File: src/rtl/image_capture_pkg.sv
// Shared types and constants for the image capture sequencer.
// Latency: n/a (declarations only).
// Backpressure: n/a.
package image_capture_pkg;

  localparam int DEFAULT_CNT_W = 26;

  localparam logic [1:0] CAM1_MASK = 2'b01;
  localparam logic [1:0] CAM2_MASK = 2'b10;

  localparam logic [1:0] EXP_LOW  = 2'd1;
  localparam logic [1:0] EXP_MED  = 2'd2;
  localparam logic [1:0] EXP_HIGH = 2'd3;

  typedef enum logic [1:0] {
    IDLE    = 2'd0,
    EXPOSE  = 2'd1,
    READOUT = 2'd2,
    DONE    = 2'd3
  } state_e;

  // Exposure window length in units: level 0..3 maps to 1..4 units.
  function automatic logic [2:0] exposure_steps(input logic [1:0] level);
    return {1'b0, level} + 3'd1;
  endfunction

endpackage

File: src/rtl/capture_timer.sv
// Loadable counter with terminal-count flag (down to 0, or up to TERM).
// Latency: tc reflects the registered count; load/step take effect next cycle.
// Backpressure: none; counts only while step is high, load wins over step.
// Ports: clk/reset (async active-high), load + load_val, step, tc.
module capture_timer
  import image_capture_pkg::*;
#(
  parameter int               CNT_W    = DEFAULT_CNT_W,
  parameter bit               COUNT_UP = 1'b0,
  parameter logic [CNT_W-1:0] TERM     = '0
) (
  input  logic             clk,
  input  logic             reset,
  input  logic             load,
  input  logic [CNT_W-1:0] load_val,
  input  logic             step,
  output logic             tc
);

  logic [CNT_W-1:0] cnt_d, cnt_q;

  always_comb begin
    cnt_d = cnt_q;
    if (load) begin
      cnt_d = load_val;
    end else if (step) begin
      cnt_d = COUNT_UP ? cnt_q + CNT_W'(1) : cnt_q - CNT_W'(1);
    end
  end

  always_ff @(posedge clk or posedge reset) begin
    if (reset) begin
      cnt_q <= '0;
    end else begin
      cnt_q <= cnt_d;
    end
  end

  assign tc = (cnt_q == TERM);

endmodule

File: src/rtl/image_capture_sequencer.sv
// Sequences exposure + readout for each selected camera (cam1 then cam2) from latched settings.
// Latency: trigger one cycle after capture_req; done one cycle after last readout / timeout.
// Backpressure: none; capture_req is ignored while busy, cam_frame_done outside READOUT.
// Ports: capture_req + mode settings in, cam_frame_done from camera IF; busy, cam_active,
//        cam_trigger, exposure_en, decimate, capture_done, capture_err out (all registered).
// Optional: IMAGE_CAPTURE_ABORT_EN adds capture_abort (forces DONE with error).
module image_capture_sequencer
  import image_capture_pkg::*;
#(
  parameter int               CNT_W           = DEFAULT_CNT_W,
  parameter logic [CNT_W-1:0] EXPOSURE_UNIT   = CNT_W'(500_000),
  parameter logic [CNT_W-1:0] READOUT_TIMEOUT = CNT_W'(25_000_000)
) (
  input  logic       clk,
  input  logic       reset,
  input  logic       capture_req,
  input  logic       reduce_resolution,
  input  logic [1:0] cam_sel_bitmask,
  input  logic [1:0] exposure_level,
  input  logic       cam_frame_done,
`ifdef IMAGE_CAPTURE_ABORT_EN
  input  logic       capture_abort,
`endif
  output logic       busy,
  output logic [1:0] cam_active,
  output logic       cam_trigger,
  output logic       exposure_en,
  output logic       decimate,
  output logic       capture_done,
  output logic       capture_err
);

  // The longest exposure (4 units) must be representable in the counter.
  localparam logic [63:0] MAX_EXPOSURE = 64'(EXPOSURE_UNIT) * 64'(exposure_steps(EXP_HIGH));
  localparam logic [63:0] CNT_MAX      = (64'd1 << CNT_W) - 64'd1;
  if (CNT_W < 64 && MAX_EXPOSURE > CNT_MAX) begin : g_unit_too_big
    $error("4*EXPOSURE_UNIT does not fit in CNT_W bits");
  end
  if (READOUT_TIMEOUT == '0) begin : g_zero_timeout
    $error("READOUT_TIMEOUT must be non-zero");
  end

  state_e     state_d, state_q;
  logic       busy_d, busy_q;
  logic [1:0] cam_active_d, cam_active_q;
  logic       cam_trigger_d, cam_trigger_q;
  logic       exposure_en_d, exposure_en_q;
  logic       decimate_d, decimate_q;
  logic       capture_done_d, capture_done_q;
  logic       capture_err_d, capture_err_q;
  logic [1:0] mask_d, mask_q;
  logic [1:0] level_d, level_q;

  logic             exp_load, exp_step, exp_tc;
  logic             rd_load, rd_step, rd_tc;
  logic [1:0]       exp_level;
  logic [CNT_W-1:0] exp_load_val;

  // On the first camera the settings are being latched this same cycle, so take them live.
  assign exp_level    = (state_q == IDLE) ? exposure_level : level_q;
  assign exp_load_val = CNT_W'(exposure_steps(exp_level)) * EXPOSURE_UNIT - CNT_W'(1);

  always_comb begin
    state_d        = state_q;
    busy_d         = busy_q;
    cam_active_d   = cam_active_q;
    cam_trigger_d  = 1'b0;
    exposure_en_d  = exposure_en_q;
    decimate_d     = decimate_q;
    capture_done_d = 1'b0;
    capture_err_d  = capture_err_q;
    mask_d         = mask_q;
    level_d        = level_q;
    exp_load       = 1'b0;
    exp_step       = 1'b0;
    rd_load        = 1'b0;
    rd_step        = 1'b0;

    case (state_q)
      IDLE: begin
        if (capture_req) begin
          mask_d        = cam_sel_bitmask;
          level_d       = exposure_level;
          decimate_d    = reduce_resolution;
          capture_err_d = 1'b0;
          busy_d        = 1'b1;
          if (cam_sel_bitmask == 2'b00) begin
            state_d        = DONE;
            capture_done_d = 1'b1;
            capture_err_d  = 1'b1;
          end else begin
            state_d       = EXPOSE;
            cam_active_d  = cam_sel_bitmask[0] ? CAM1_MASK : CAM2_MASK;
            cam_trigger_d = 1'b1;
            exposure_en_d = 1'b1;
            exp_load      = 1'b1;
          end
        end
      end

      EXPOSE: begin
        if (exp_tc) begin
          state_d       = READOUT;
          exposure_en_d = 1'b0;
          rd_load       = 1'b1;
        end else begin
          exp_step = 1'b1;
        end
      end

      READOUT: begin
        // Frame-done is checked first so a coincident timeout is not an error.
        if (cam_frame_done) begin
          if (cam_active_q == CAM1_MASK && mask_q[1]) begin
            state_d       = EXPOSE;
            cam_active_d  = CAM2_MASK;
            cam_trigger_d = 1'b1;
            exposure_en_d = 1'b1;
            exp_load      = 1'b1;
          end else begin
            state_d        = DONE;
            cam_active_d   = 2'b00;
            capture_done_d = 1'b1;
          end
        end else if (rd_tc) begin
          state_d        = DONE;
          cam_active_d   = 2'b00;
          capture_done_d = 1'b1;
          capture_err_d  = 1'b1;
        end else begin
          rd_step = 1'b1;
        end
      end

      DONE: begin
        state_d      = IDLE;
        busy_d       = 1'b0;
        cam_active_d = 2'b00;
        decimate_d   = 1'b0;
      end

      default: begin
        state_d       = IDLE;
        busy_d        = 1'b0;
        cam_active_d  = 2'b00;
        exposure_en_d = 1'b0;
        decimate_d    = 1'b0;
      end
    endcase

`ifdef IMAGE_CAPTURE_ABORT_EN
    // Abort overrides whatever the active states decided above.
    if (capture_abort && (state_q == EXPOSE || state_q == READOUT)) begin
      state_d        = DONE;
      cam_active_d   = 2'b00;
      cam_trigger_d  = 1'b0;
      exposure_en_d  = 1'b0;
      capture_done_d = 1'b1;
      capture_err_d  = 1'b1;
      exp_load       = 1'b0;
      exp_step       = 1'b0;
      rd_load        = 1'b0;
      rd_step        = 1'b0;
    end
`endif
  end

  always_ff @(posedge clk or posedge reset) begin
    if (reset) begin
      state_q        <= IDLE;
      busy_q         <= 1'b0;
      cam_active_q   <= 2'b00;
      cam_trigger_q  <= 1'b0;
      exposure_en_q  <= 1'b0;
      decimate_q     <= 1'b0;
      capture_done_q <= 1'b0;
      capture_err_q  <= 1'b0;
      mask_q         <= 2'b00;
      level_q        <= 2'b00;
    end else begin
      state_q        <= state_d;
      busy_q         <= busy_d;
      cam_active_q   <= cam_active_d;
      cam_trigger_q  <= cam_trigger_d;
      exposure_en_q  <= exposure_en_d;
      decimate_q     <= decimate_d;
      capture_done_q <= capture_done_d;
      capture_err_q  <= capture_err_d;
      mask_q         <= mask_d;
      level_q        <= level_d;
    end
  end

  // Exposure: loaded with window-1, counts down, window ends when it reads 0.
  capture_timer #(
    .CNT_W    (CNT_W),
    .COUNT_UP (1'b0),
    .TERM     ('0)
  ) u_exp_timer (
    .clk      (clk),
    .reset    (reset),
    .load     (exp_load),
    .load_val (exp_load_val),
    .step     (exp_step),
    .tc       (exp_tc)
  );

  // Readout timeout: counts up from 0, expires at READOUT_TIMEOUT-1.
  capture_timer #(
    .CNT_W    (CNT_W),
    .COUNT_UP (1'b1),
    .TERM     (READOUT_TIMEOUT - CNT_W'(1))
  ) u_rd_timer (
    .clk      (clk),
    .reset    (reset),
    .load     (rd_load),
    .load_val ('0),
    .step     (rd_step),
    .tc       (rd_tc)
  );

  assign busy         = busy_q;
  assign cam_active   = cam_active_q;
  assign cam_trigger  = cam_trigger_q;
  assign exposure_en  = exposure_en_q;
  assign decimate     = decimate_q;
  assign capture_done = capture_done_q;
  assign capture_err  = capture_err_q;

endmodule

File: config.mk
export PLATFORM = ihp-sg13g2
export DESIGN_NAME = image_capture_sequencer
export DESIGN_NICKNAME = d
export VERILOG_FILES = /design/src/rtl/image_capture_pkg.sv /design/src/rtl/capture_timer.sv /design/src/rtl/image_capture_sequencer.sv
export SDC_FILE = /design/constraint.sdc
export NUM_CORES = 1
export LEC_CHECK = 0
export BUFFER_PORTS_ARGS = -buffer_cell sg13g2_buf_4
export CORE_MARGIN = 20
export CORE_UTILIZATION = 50
export CTS_BUF_LIST = sg13g2_buf_4 sg13g2_buf_8 sg13g2_buf_16
export DETAILED_ROUTE_END_ITERATION = 16
export PLACE_DENSITY = 0.69
export SLEW_MARGIN = 20
export SYNTH_ARGS = -nofsm -noshare
export SYNTH_HDL_FRONTEND = slang
export SYNTH_SLANG_ARGS = --single-unit
File: constraint.sdc
create_clock -name clk -period 2 [get_ports clk]
set_input_delay 0 -clock clk [delete_from_list [all_inputs] [get_ports clk]]
set_output_delay 0 -clock clk [all_outputs]
set_load 0.02 [all_outputs]
After elaboration in Yosys (flattened, before gate mapping):

Cells that the tools add are included.

* memory bits (read-only): 0
* latch bits: 0
* bits of input ports: 9
* output and inout port bits: 8
* memories: 0
* bits in writable memories: 0
* logic and storage cells: 97
* register bits: 66

* $add $sub $neg: 4
* $lt $le $gt $ge: 0
* equality and inequality tests: 13
* divide/modulo/power cells: 0
* $mul: 1
* reductions and logical operators: 16
* shifts and indexed selects: 0
* bitwise logic cells: 0
* muxes and demuxes: 51

Operator list (count)
* $mux W26: 4
* $add A26 B1 Y26 const B: 1
* $eq A26 B25 Y1 const B: 1
* $logic_not A26 Y1: 1
* $mux W1: 26
* $mux W2: 13
* $sub A26 B1 Y26 const B: 1
* $sub A22 B1 Y23 const B: 1
* $mul A3 B14 Y17 const B: 1
* $ne A2 B2 Y1 const B: 7
* $pmux W1 S2: 5
* $pmux W2 S4: 1
* $reduce_and A4 Y1: 2
* $reduce_bool A2 Y1: 4
* $pmux W2 S3: 1
* $reduce_and A6 Y1: 1
* $reduce_bool A3 Y1: 2
* $eq A2 B1 Y1 const B: 2
* $eq A2 B2 Y1 const B: 2
* $logic_not A2 Y1: 2
* $reduce_and A2 Y1: 2
* $add A2 B1 Y3 const B: 1
* $ne A3 B3 Y1 const B: 1
* $pmux W1 S3: 1
* other kinds (2): 2

Depth between registers and ports, before layout:

Gate-level depths: netlist (run 1).

* depth after elaboration: 6
* mapped depth: 8
* depth with buffers taken out: 6

By module:

From an unflattened synthesis (run 1), not the netlist that was laid out.

* cells, all modules: 458
* area, all modules: 7135.6 um^2

By module, submodules not included
* capture_timer (u_rd_timer): cells an instance 212, instances 1, area each 3162.3 um^2, seq. area each 1273.7 um^2
* capture_timer (u_exp_timer): cells an instance 167, instances 1, area each 2670.8 um^2, seq. area each 1273.7 um^2
* image_capture_sequencer: cells an instance 79, instances 1, area each 1302.6 um^2, seq. area each 636.9 um^2

Worst setup path before layout (run 1):

OpenSTA, ideal clock, no wires.

* path kind: reg2reg
* start: register u_exp_timer.cnt_q[14]
* end: register u_rd_timer.cnt_q[0]
* period minus slack after synthesis: 1.234 ns
* cell stages (with the launch flop): 8
* required time: 1.878 ns
* setup slack: 0.766 ns
* arrival time: 1.112 ns
* path buffers: 2
* setup time: 0.122 ns
* cell sequence: dfrbpq_1 > nor4_2 > nand4_1 > buf_4 > nor4_2 > buf_8 > nor2_1 > mux2_1

* word-level cells in the longest chain between the ends: 4
* elaborated cells on any way between the ends: 5
* classes of those cells: mux: 3; reduce/logical: 2

RTL lines
* from (decl): RTL line capture_timer.sv:20 `logic [CNT_W-1:0] cnt_d, cnt_q;`
* from (signal assigned): RTL line capture_timer.sv:35 `cnt_q <= cnt_d;`
* $logic_not A26 Y1 (*): RTL line capture_timer.sv:39 `assign tc = (cnt_q == TERM);`
* $mux W1 (*): RTL line image_capture_sequencer.sv:102 `if (exp_tc) begin`
* $mux W1 (*): RTL line image_capture_sequencer.sv:79 `case (state_q)`
* $mux W26 / $reduce_bool A2 Y1 (equally long branches)
* to (signal assigned): RTL line capture_timer.sv:35
* to (decl): RTL line capture_timer.sv:20

Mark *: on every way between the ends. The rest lies on a longest branch, timed or not.
A chain may end at the register's enable or synchronous reset.

Final worst setup path (run 1):

* start: register u_exp_timer.cnt_q[9]
* end: register u_rd_timer.cnt_q[25]

Same word-level chain as after synthesis.

==> reports/qor.txt, run 1 <==
initial antenna violation count = 0
Area Growth Syn to Fin = 17.0%
ANT nets after route = 0
fin crit period = 1780 ps
total CTS buffers = 17
RSZ-0062 raised after global routing = no
clock sink count = 65
max-fanout violation count = 1
DRT Pass-1 Iters = 4
largest family of logic cells by synthesized area = simple AND/OR/NAND/NOR gates
share of cells above drive strength 1 = 9.58%
Placed Cells = 435
DP HPWL = 8.46 mm
yosys warns = 1
Synth Cell Area = 0.00680 sq mm
Rel. slew slack = 83.5%
XOR/XNOR share of the synthesized area = 1.71%
Buf/Inv on CP = 1
status = complete, but fails checks
CP Data Required Time = 2340 ps
Detailed Route WL = 11.9 mm
Switch Pwr = 1.07 mW
R2R Setup Slk = 220 ps
Final Slew Violations = 0
Clk Latency, worst-skew pair = 460 ps
DP Area = 0.00692 sq mm
Worst-Margin Slew = 413 ps
Tot Pwr = 4.83 mW
Tapcells = 0
endpoint class of the critical path = flop
IO Port Bufs = 16
Worst setup SP type = flop
Yosys top cell area share = 46.8%
Metal3 usage = 11.1%
# fillers = 666
sequential-to-total area share from yosys stat = 46.8%
Syn Area/Cell = 16.2 sq um
CP Cell Sequence = nor4_2 > nand4_1 > nor4_2 > buf_1 > nor2_1 > mux2_1
Critical Path AT = 2120 ps
standard-cell rows = 30
worst-path fanout max = 8
CP most frequent cell = nor4_2
Layout Nets = 476
skew final = 4.41 ps
mux cell area share after synthesis = 5.07%
final RePlAce weighted congestion = 0.490
Net Sw Frac = 22.1%
Initial Util = 51.6%
ant diodes = 0
hold path start = cam_frame_done
violated checks = max-fanout violations
drt drc = 0
Clock Root Buffer = buf_4
Finished Cell Area = 0.00796 sq mm
Initial DRC Count = 216
IO Pins = 17
Clock power frac = 36.0%
Setup TNS = 0 ps
Via Count = 3195
Final Hold Fails = 0
top_reg_cell synth = dfrbpq_1
Flop pwr share = 47.0%
final setup vio count = 0
Synth area leader = dfrbpq_1
core area = 0.0132 sq mm
Chip Width = 157 microns
Compound-Gate Fraction of Synth Area = 8.75%
vias in the first global route = 3204
Reg-to-Reg End = u_rd_timer.cnt_q[25]
pin count of the biggest net entering global routing = 17
die footprint = 0.0245 sq mm
final cycle utilization of the critical path = 88.8%
synth top area cells = dfrbpq_1, mux2_1, nand3_1
first-pass GRT wire length = 19.6 mm
distinct cell type count after synthesis = 35
Commonest cells post-synth = dfrbpq_1, nand3_1, nor2_1
Post-Synthesis Cells = 419
Final Non-Filler Cells = 480
Top Usage Layer GRT = Metal2
Metal2 Use GR = 17.8%
GRT overflow = 0
CTS clk-pin slew, worst paths = 40 ps
slowest stage delay, CP = 430 ps
RR Startpoint = u_exp_timer.cnt_q[9]
fmax = 0.563 GHz
Worst VDD drop = 4780 uV
Power Internal = 3.76 mW
FF+latch count, synth = 65
Die Y = 157 microns
pwr/cell area = 607 mW/mm^2
Comb power frac = 17.0%
Hold Crit Class = in2reg
kind of critical path = reg2reg
Reg2Reg Depth = 6
CP max-delay cell = nor4_2
Worst Hold Depth = 4
Leakage = 381 nW
CTS tree = done
via/cell ratio = 6.66
GRT Total Usage = 7.04%
Max-Cap Viols = 0
clk buf depth = 2
H-Tree Depth = 4
simple-gate share of the synthesized area = 31.1%
DR WL/cell = 24.8 microns
syn_nets = 428
worst hold endpoint = capture_done
GR Layer Usage Metal4 = 0.0757%
top cell family by delay on the critical path = simple AND/OR/NAND/NOR gates
most frequent cell after synthesis = dfrbpq_1
[tightest hold or removal path, delay by kind of cell]
family | cells | cell delay, ps
buffers and inverters | 2 | 460
AND/OR/NAND/NOR | 1 | 80
AO/OA/AOI/OAI | 1 | 70
[metal layers]
metal	wire length, microns	share of wire [%]	up-vias
Metal5	7	0.059	-
Metal4	334	2.8	2
Metal3	5210	44	67
Metal2	6350	53	1474
Metal1	-	-	1652
[worst max path at each step]
stage	start	end	slack, ps	cells past startpoint
3_3_place_gp	u_exp_timer.cnt_q[14]	u_rd_timer.cnt_q[25]	360	6
2_1_floorplan	reset	busy	650	1
4_1_cts	u_exp_timer.cnt_q[14]	u_rd_timer.cnt_q[15]	230	6
6_report	u_exp_timer.cnt_q[9]	u_rd_timer.cnt_q[25]	220	6
3_5_place_dp	u_exp_timer.cnt_q[9]	u_rd_timer.cnt_q[25]	250	6
5_1_grt	u_exp_timer.cnt_q[9]	u_rd_timer.cnt_q[15]	80	6
[power groups by stage]
| stage | sequential (mW) | clock [mW] | combinational [mW] |
|---|---|---|---|
| after CTS | 2.27 | 1.76 | 0.825 |
| final | 2.27 | 1.74 | 0.823 |
| after floorplan | 2.27 | 0 | 0.513 |
| after global placement | 2.27 | 0 | 0.732 |
| after detailed placement | 2.28 | 0 | 0.740 |
| after global routing | 2.29 | 1.82 | 0.919 |
[flip-flops by register name (all words and copies together) (netlist names)]
signal and count:
mask_q 1, decimate 1, cam_active 2, level_q 2, u_rd_timer.cnt_q 26, busy 1, capture_err 1, exposure_en 1
capture_done 1, state_q 2, u_exp_timer.cnt_q 26, cam_trigger 1
[cell type report]
cell class / count / area [sq um] / share of cell area, %
clock inverter: 15 / 81.6 / 1.03
inverter: 23 / 125 / 1.57
timing repair buffer: 58 / 655 / 8.23
clock buffer: 17 / 740 / 9.30
multi-input combinational: 302 / 3170 / 39.9
sequential: 65 / 3180 / 40.0
[layout by cell type (no fill, tap or decap), types with 2 or more instances in the layout]
cell type / instances
dfrbpq_1: 65
inv_1: 38
nor2_1: 36
nand3_1: 36
o21ai_1: 34
buf_1: 29
nor3_1: 21
nand2_1: 21
nand4_1: 20
mux2_1: 19
buf_4: 17
buf_16: 16
a21oi_1: 14
dlygate4sd3_1: 13
nand2b_1: 12
and2_1: 12
nor4_1: 8
and4_1: 8
or2_1: 7
or3_1: 7
xor2_1: 7
nor4_2: 6
a21o_1: 6
nand3b_1: 5
and3_1: 5
a22oi_1: 5
or4_1: 3
nor3_2: 2
a221oi_1: 2
[logic make-up (layout without fill, tap and decap cells)]
kind of cell / Yosys count / in the layout
xor gates and xnor gates: 8 / 8
muxes: 19 / 19
and+or+nand+nor: 214 / 214
AOI/OAI and AO/OA: 61 / 61
DFF: 65 / 65
buffers and inverters: 52 / 113
[repair_timing]
action	in CTS	in global routing
resized for setup	0	0
endpoints found under the setup margin	0	0
endpoints found under the hold margin	32	0
hold buffers	13	0
setup buffers	0	0
[per-stage QoR]
step / hold WS (ps) / setup slack, ps / util (%)
after global routing: 156 / 78.4 / 60.4
after CTS: 167 / 232 / 60.4
after detailed placement: 204 / 251 / 52.6
after floorplan: 131 / 655 / -
final: 176 / 225 / 60.4
after global placement: 205 / 364 / 52.6
Note: power is estimated with default switching activity, not from simulation.
==> run 2, diff against run 1 <==
Settings changed: CELL_PAD_IN_SITES_DETAIL_PLACEMENT set to 1, CELL_PAD_IN_SITES_GLOBAL_PLACEMENT set to 1, PLACE_DENSITY 0.69 to not set, PLACE_DENSITY_LB_ADDON set to 0.1.
==> reports/qor.txt, run 2 (same netlist as run 1, synthesis figures left out) <==
endpoint class of the critical path = flop (unchanged)
pin count of the biggest net entering global routing = 17 (unchanged)
kind of critical path = reg2reg (unchanged)
Rel. slew slack = 84.1% (was 83.5%)
total CTS buffers = 17 (unchanged)
Buf/Inv on CP = 2 (was 1)
clk buf depth = 2 (unchanged)
Tot Pwr = 4.88 mW (was 4.83 mW)
DRT Pass-1 Iters = 4 (unchanged)
Worst VDD drop = 19700 uV (was 4780 uV)
core area = 0.0132 sq mm (unchanged)
DP Area = 0.00697 sq mm (was 0.00692 sq mm)
skew final = 7.25 ps (was 4.41 ps)
Leakage = 329 nW (was 381 nW)
clock sink count = 65 (unchanged)
violated checks = max-fanout violations (unchanged)
share of cells above drive strength 1 = 10.4% (was 9.58%)
fmax = 0.572 GHz (was 0.563 GHz)
fin crit period = 1750 ps (was 1780 ps)
Area Growth Syn to Fin = 18.6% (was 17.0%)
Placed Cells = 441 (was 435)
Finished Cell Area = 0.00807 sq mm (was 0.00796 sq mm)
top cell family by delay on the critical path = simple AND/OR/NAND/NOR gates (unchanged)
Final Hold Fails = 0 (unchanged)
Reg2Reg Depth = 7 (was 6)
Detailed Route WL = 13.4 mm (was 11.9 mm)
Via Count = 3254 (was 3195)
status = complete, but fails checks (unchanged)
# fillers = 820 (was 666)
Initial Util = 51.6% (unchanged)
Clk Latency, worst-skew pair = 460 ps (about the same)
Worst Hold Depth = 5 (was 4)
max-fanout violation count = 1 (unchanged)
Critical Path Stages = 7 (was 6)
initial antenna violation count = 0 (unchanged)
CTS resizes = 0 (unchanged)
H-Tree Depth = 4 (unchanged)
die footprint = 0.0245 sq mm (unchanged)
Final Slew Violations = 0 (unchanged)
Worst-Margin Slew = 398 ps (was 413 ps)
CP max-delay cell = dlygate4sd3_1 (was nor4_2)
ant diodes = 0 (unchanged)
worst-path fanout max = 7 (was 8)
final RePlAce weighted congestion = 0.459 (was 0.490)
Critical Path AT = 2090 ps (was 2120 ps)
RSZ-0062 raised after global routing = no (unchanged)
Initial DRC Count = 178 (was 216)
Worst setup SP type = flop (unchanged)
area of the multi-input gates = 0.00317 sq mm (unchanged)
CP Cell Sequence = or4_1 > nor4_1 > nand4_1 > buf_4 > o21ai_1 > and2_1 > dlygate4sd3_1 (was nor4_2 > nand4_1 > nor4_2 > buf_1 > nor2_1 > mux2_1)
final cycle utilization of the critical path = 87.4% (was 88.8%)
ANT nets after route = 0 (unchanged)
flip-flop and latch area = 0.00318 sq mm (unchanged)
slowest stage delay, CP = 360 ps (was 430 ps)
Layout Nets = 487 (was 476)
Hold Crit Class = in2reg (unchanged)
Final Non-Filler Cells = 491 (was 480)
drt drc = 0 (unchanged)
first-pass GRT wire length = 21.9 mm (was 19.6 mm)
Chip Width = 157 microns (unchanged)
IO Port Bufs = 16 (unchanged)
most frequent cells in the layout = dfrbpq_1, inv_1, nor2_1, nand3_1, o21ai_1 (unchanged)
standard-cell rows = 30 (unchanged)
pwr/cell area = 604 mW/mm^2 (was 607 mW/mm^2)
final setup vio count = 0 (unchanged)
Regs by FF count = u_exp_timer.cnt_q: 26 flops, u_rd_timer.cnt_q: 26 flops (unchanged)
Tapcells = 0 (unchanged)
CTS clk-pin slew, worst paths = 40 ps (about the same)
CTS tree = done (unchanged)
CP Data Required Time = 2340 ps (about the same)
Max-Cap Viols = 0 (unchanged)
IO Pins = 17 (unchanged)
Setup TNS = 0 ps (unchanged)
GRT overflow = 0 (unchanged)
vias in the first global route = 3499 (was 3204)
commonest non-fill, non-tap cell in the layout = dfrbpq_1 (unchanged)
Clock Root Buffer = buf_4 (unchanged)
DP HPWL = 9.70 mm (was 8.46 mm)
GRT Total Usage = 7.86% (was 7.04%)
via/cell ratio = 6.63 (was 6.66)
Die Y = 157 microns (unchanged)
DR WL/cell = 27.2 microns (was 24.8 microns)
==> run 2: changes by cell type in the layout (fill, tap and decap cells not counted), sizes merged <==
cell / before / now
buf: 62 / 71
dlygate4sd3: 13 / 15
==> run 2: power by group <==
group,switching (mW),internal [mW],total [mW]
registers,0.155,2.11,2.27
logic,0.435,0.425,0.860
clock network,0.501,1.24,1.75
==> run 2: path summary, 6_finish.rpt <==
| path | start | end | slack, ps |
|---|---|---|---|
| min | cam_sel_bitmask[0] | cam_active[1] | 240 |
| max reg2reg | u_rd_timer.cnt_q[17] | capture_done | 250 |
| max in group asynchronous | reset | u_rd_timer.cnt_q[25] | 1250 |
| max | u_rd_timer.cnt_q[17] | capture_done | 250 |
| min in group asynchronous | reset | u_exp_timer.cnt_q[2] | 270 |
| min reg2reg | u_exp_timer.cnt_q[25] | u_exp_timer.cnt_q[25] | 290 |
==> run 2: worst register-to-register path, stage by stage (launching register included) <==
cell and delay (ps):
dfrbpq_1 230, or4_1 230, nor4_1 270, nand4_1 190
buf_4 130, o21ai_1 110, and2_1 110, dlygate4sd3_1 360
==> run 2: metal layers <==
metal   up-vias  global-route usage [%]  wire length [microns]
Metal1     1667                       -                      -
Metal2     1547                    22.1                   8030
Metal3       40                    10.8                   5180
Metal4        0                       0                    176
Metal5        -                       0                      0
==> run 2: metrics by stage <==
stage          worst slack, ps  utilization [%]  hold WS (ps)
6_report                   252             61.3           244
5_1_grt                    156             61.3           231
4_1_cts                   43.7             61.0           205
3_5_place_dp               382             52.9           203
3_3_place_gp               392             52.9           199
2_1_floorplan              655                -           131
==> run 2: cell type report <==
type                       instances  share of cell area (%)
inverter                          23                    1.55
clock buffer                      17                    9.17
timing repair buffer              69                    9.51
sequential                        65                    39.5
clock inverter                    15                    1.01
multi-input combinational        302                    39.3
==> run 2: repair_timing <==
item	in CTS	in global routing
hold buffers	15	0
endpoints found under the setup margin	0	1
setup buffers	0	3
endpoints found under the hold margin	30	0
==> run 3, diff against run 2 <==
Settings changed: BUFFER_PORTS_ARGS -buffer_cell sg13g2_buf_4 to not set, CELL_PAD_IN_SITES_DETAIL_PLACEMENT 1 to not set, CELL_PAD_IN_SITES_GLOBAL_PLACEMENT 1 to not set, DONT_BUFFER_PORTS set to 1, PLACE_DENSITY set to 0.73, PLACE_DENSITY_LB_ADDON 0.1 to not set.
==> reports/qor.txt, run 3 (same netlist as run 1, synthesis figures left out) <==
Tapcells = 0 (unchanged)
Final Non-Filler Cells = 465 (was 491)
crit path launch = u_rd_timer.cnt_q[17] (unchanged)
ant diodes = 0 (unchanged)
routed wl Metal3 = 5.39 mm (was 5.18 mm)
drt drc = 0 (unchanged)
Rel. slew slack = 85.3% (was 84.1%)
clk buf depth = 2 (unchanged)
RR Startpoint = u_rd_timer.cnt_q[17] (unchanged)
pin count of the biggest net entering global routing = 17 (unchanged)
IO Pins = 17 (unchanged)
CTS resizes = 0 (unchanged)
CP max-delay cell = dlygate4sd3_1 (unchanged)
violated checks = max-fanout violations (unchanged)
Setup Buffers After CTS = 0 (unchanged)
core area = 0.0132 sq mm (unchanged)
CP endpoint = capture_done (unchanged)
Critical Path Stages = 7 (unchanged)
Regs by FF count = u_exp_timer.cnt_q: 26 flops, u_rd_timer.cnt_q: 26 flops (unchanged)
first-pass GRT wire length = 20.2 mm (was 21.9 mm)
DP Worst Slack = 449 ps (was 382 ps)
ANT nets after route = 0 (unchanged)
Buf/Inv on CP = 2 (unchanged)
initial antenna violation count = 0 (unchanged)
final core utilization = 58.7% (was 61.3%)
share of cells above drive strength 1 = 6.67% (was 10.4%)
skew final = 6.48 ps (was 7.25 ps)
RSZ-0062 raised after global routing = no (unchanged)
Worst-Margin Slew = 368 ps (was 398 ps)
final cycle utilization of the critical path = 84.9% (was 87.4%)
R2R Setup Slk = 300 ps (was 250 ps)
Initial DRC Count = 160 (was 178)
Final Slew Violations = 0 (unchanged)
Die Y = 157 microns (unchanged)
status = complete, but fails checks (unchanged)
Leakage = 390 nW (was 329 nW)
CTS clk-pin slew, worst paths = 40 ps (about the same)
die footprint = 0.0245 sq mm (unchanged)
standard-cell rows = 30 (unchanged)
DR WL/cell = 26.3 microns (was 27.2 microns)
Metal2 WL = 6.51 mm (was 8.03 mm)
Max-Cap Viols = 0 (unchanged)
GRT Total Usage = 7.23% (was 7.86%)
worst-path fanout max = 7 (unchanged)
Metal4 routed wirelength = 337 microns (was 176 microns)
kind of critical path = reg2reg (unchanged)
DRT Pass-1 Iters = 4 (unchanged)
H-Tree Depth = 4 (unchanged)
top cell family by delay on the critical path = simple AND/OR/NAND/NOR gates (unchanged)
fin crit period = 1700 ps (was 1750 ps)
fmax = 0.589 GHz (was 0.572 GHz)
Hold Crit Class = in2reg (unchanged)
Placed Cells = 420 (was 441)
CP Data Required Time = 2340 ps (about the same)
Setup WS post-layout = 302 ps (was 252 ps)
final RePlAce weighted congestion = 0.487 (was 0.459)
Chip Width = 157 microns (unchanged)
Final Hold Fails = 0 (unchanged)
commonest non-fill, non-tap cell in the layout = dfrbpq_1 (unchanged)
Setup TNS = 0 ps (unchanged)
Detailed Route WL = 12.2 mm (was 13.4 mm)
Critical Path AT = 2040 ps (was 2090 ps)
vias in the first global route = 3192 (was 3499)
endpoint class of the critical path = flop (unchanged)
GRT overflow = 0 (unchanged)
Layout Nets = 461 (was 487)
slowest stage delay, CP = 400 ps (was 360 ps)
Via Count = 3199 (was 3254)
CP Cell Sequence = or4_1 > nor4_1 > nand4_1 > buf_1 > o21ai_1 > dlygate4sd3_1 > and2_1 (was or4_1 > nor4_1 > nand4_1 > buf_4 > o21ai_1 > and2_1 > dlygate4sd3_1)
Area Growth Syn to Fin = 13.7% (was 18.6%)
Reg2Reg Depth = 7 (unchanged)
Reg-to-Reg End = capture_done (unchanged)
# fillers = 689 (was 820)
Worst VDD drop = 7660 uV (was 19700 uV)
IO Port Bufs = 0 (was 16)
Worst setup SP type = flop (unchanged)
via/cell ratio = 6.88 (was 6.63)
Clock Root Buffer = buf_4 (unchanged)
max-fanout violation count = 1 (unchanged)
CTS Hold Bufs = 13 (was 15)
Clk Latency, worst-skew pair = 460 ps (about the same)
total CTS buffers = 17 (unchanged)
clock sink count = 65 (unchanged)
Initial Util = 51.6% (unchanged)
CTS tree = done (unchanged)
Min Hold Slack = 139 ps (was 244 ps)
pwr/cell area = 616 mW/mm^2 (was 604 mW/mm^2)
most frequent cells in the layout = dfrbpq_1, inv_1, nor2_1, nand3_1, o21ai_1 (unchanged)
DP HPWL = 8.87 mm (was 9.70 mm)
final setup vio count = 0 (unchanged)
run 3: cell count changes in the layout (fill, tap and decap cells not counted), sizes merged:
cell and change:
buf -24, dlygate4sd3 -2
run 3: area by class of cell:
cell class              instances  area [sq um]  share of cell area (%)
flip-flops and latches         65          3180                    41.2
multi-input cells             302          3170                    41.0
clock buffers                  17           740                    9.57
repair buffers                 43           432                    5.58
inverters                      23           125                    1.62
clock inverters                15          81.6                    1.06
run 3: worst min path at each step:
stage	to	cells past startpoint	slack, ps	from
after floorplan	level_q[0]	1	130	exposure_level[0]
after global placement	level_q[1]	1	140	exposure_level[1]
after detailed placement	level_q[0]	1	140	exposure_level[0]
after CTS	decimate	4	130	reduce_resolution
after global routing	decimate	4	140	reduce_resolution
final	decimate	4	140	reduce_resolution
run 3: worst reg2reg max path, stage by stage, from the launching register on:
cell,delay [ps]
dfrbpq_1,230
or4_1,220
nor4_1,200
nand4_1,150
buf_1,180
o21ai_1,120
dlygate4sd3_1,400
and2_1,80
run 3: layer usage:
layer	part of all wire, %	GRT usage (%)
Metal2	53	18.9
Metal3	44	11.0
Metal4	2.8	0
Metal5	0.073	0
run 3: per-stage QoR:
stage	cell area, sq um	power, mW
finish	7730	4.76
global route	7730	4.94
CTS	7730	4.78
detailed placement	6700	2.96
global placement	6700	2.93
floorplan	6800	2.78
run 3: where the power goes:
part | internal (mW) | switching (mW)
registers | 2.11 | 0.193
clock network | 1.24 | 0.492
logic | 0.336 | 0.382
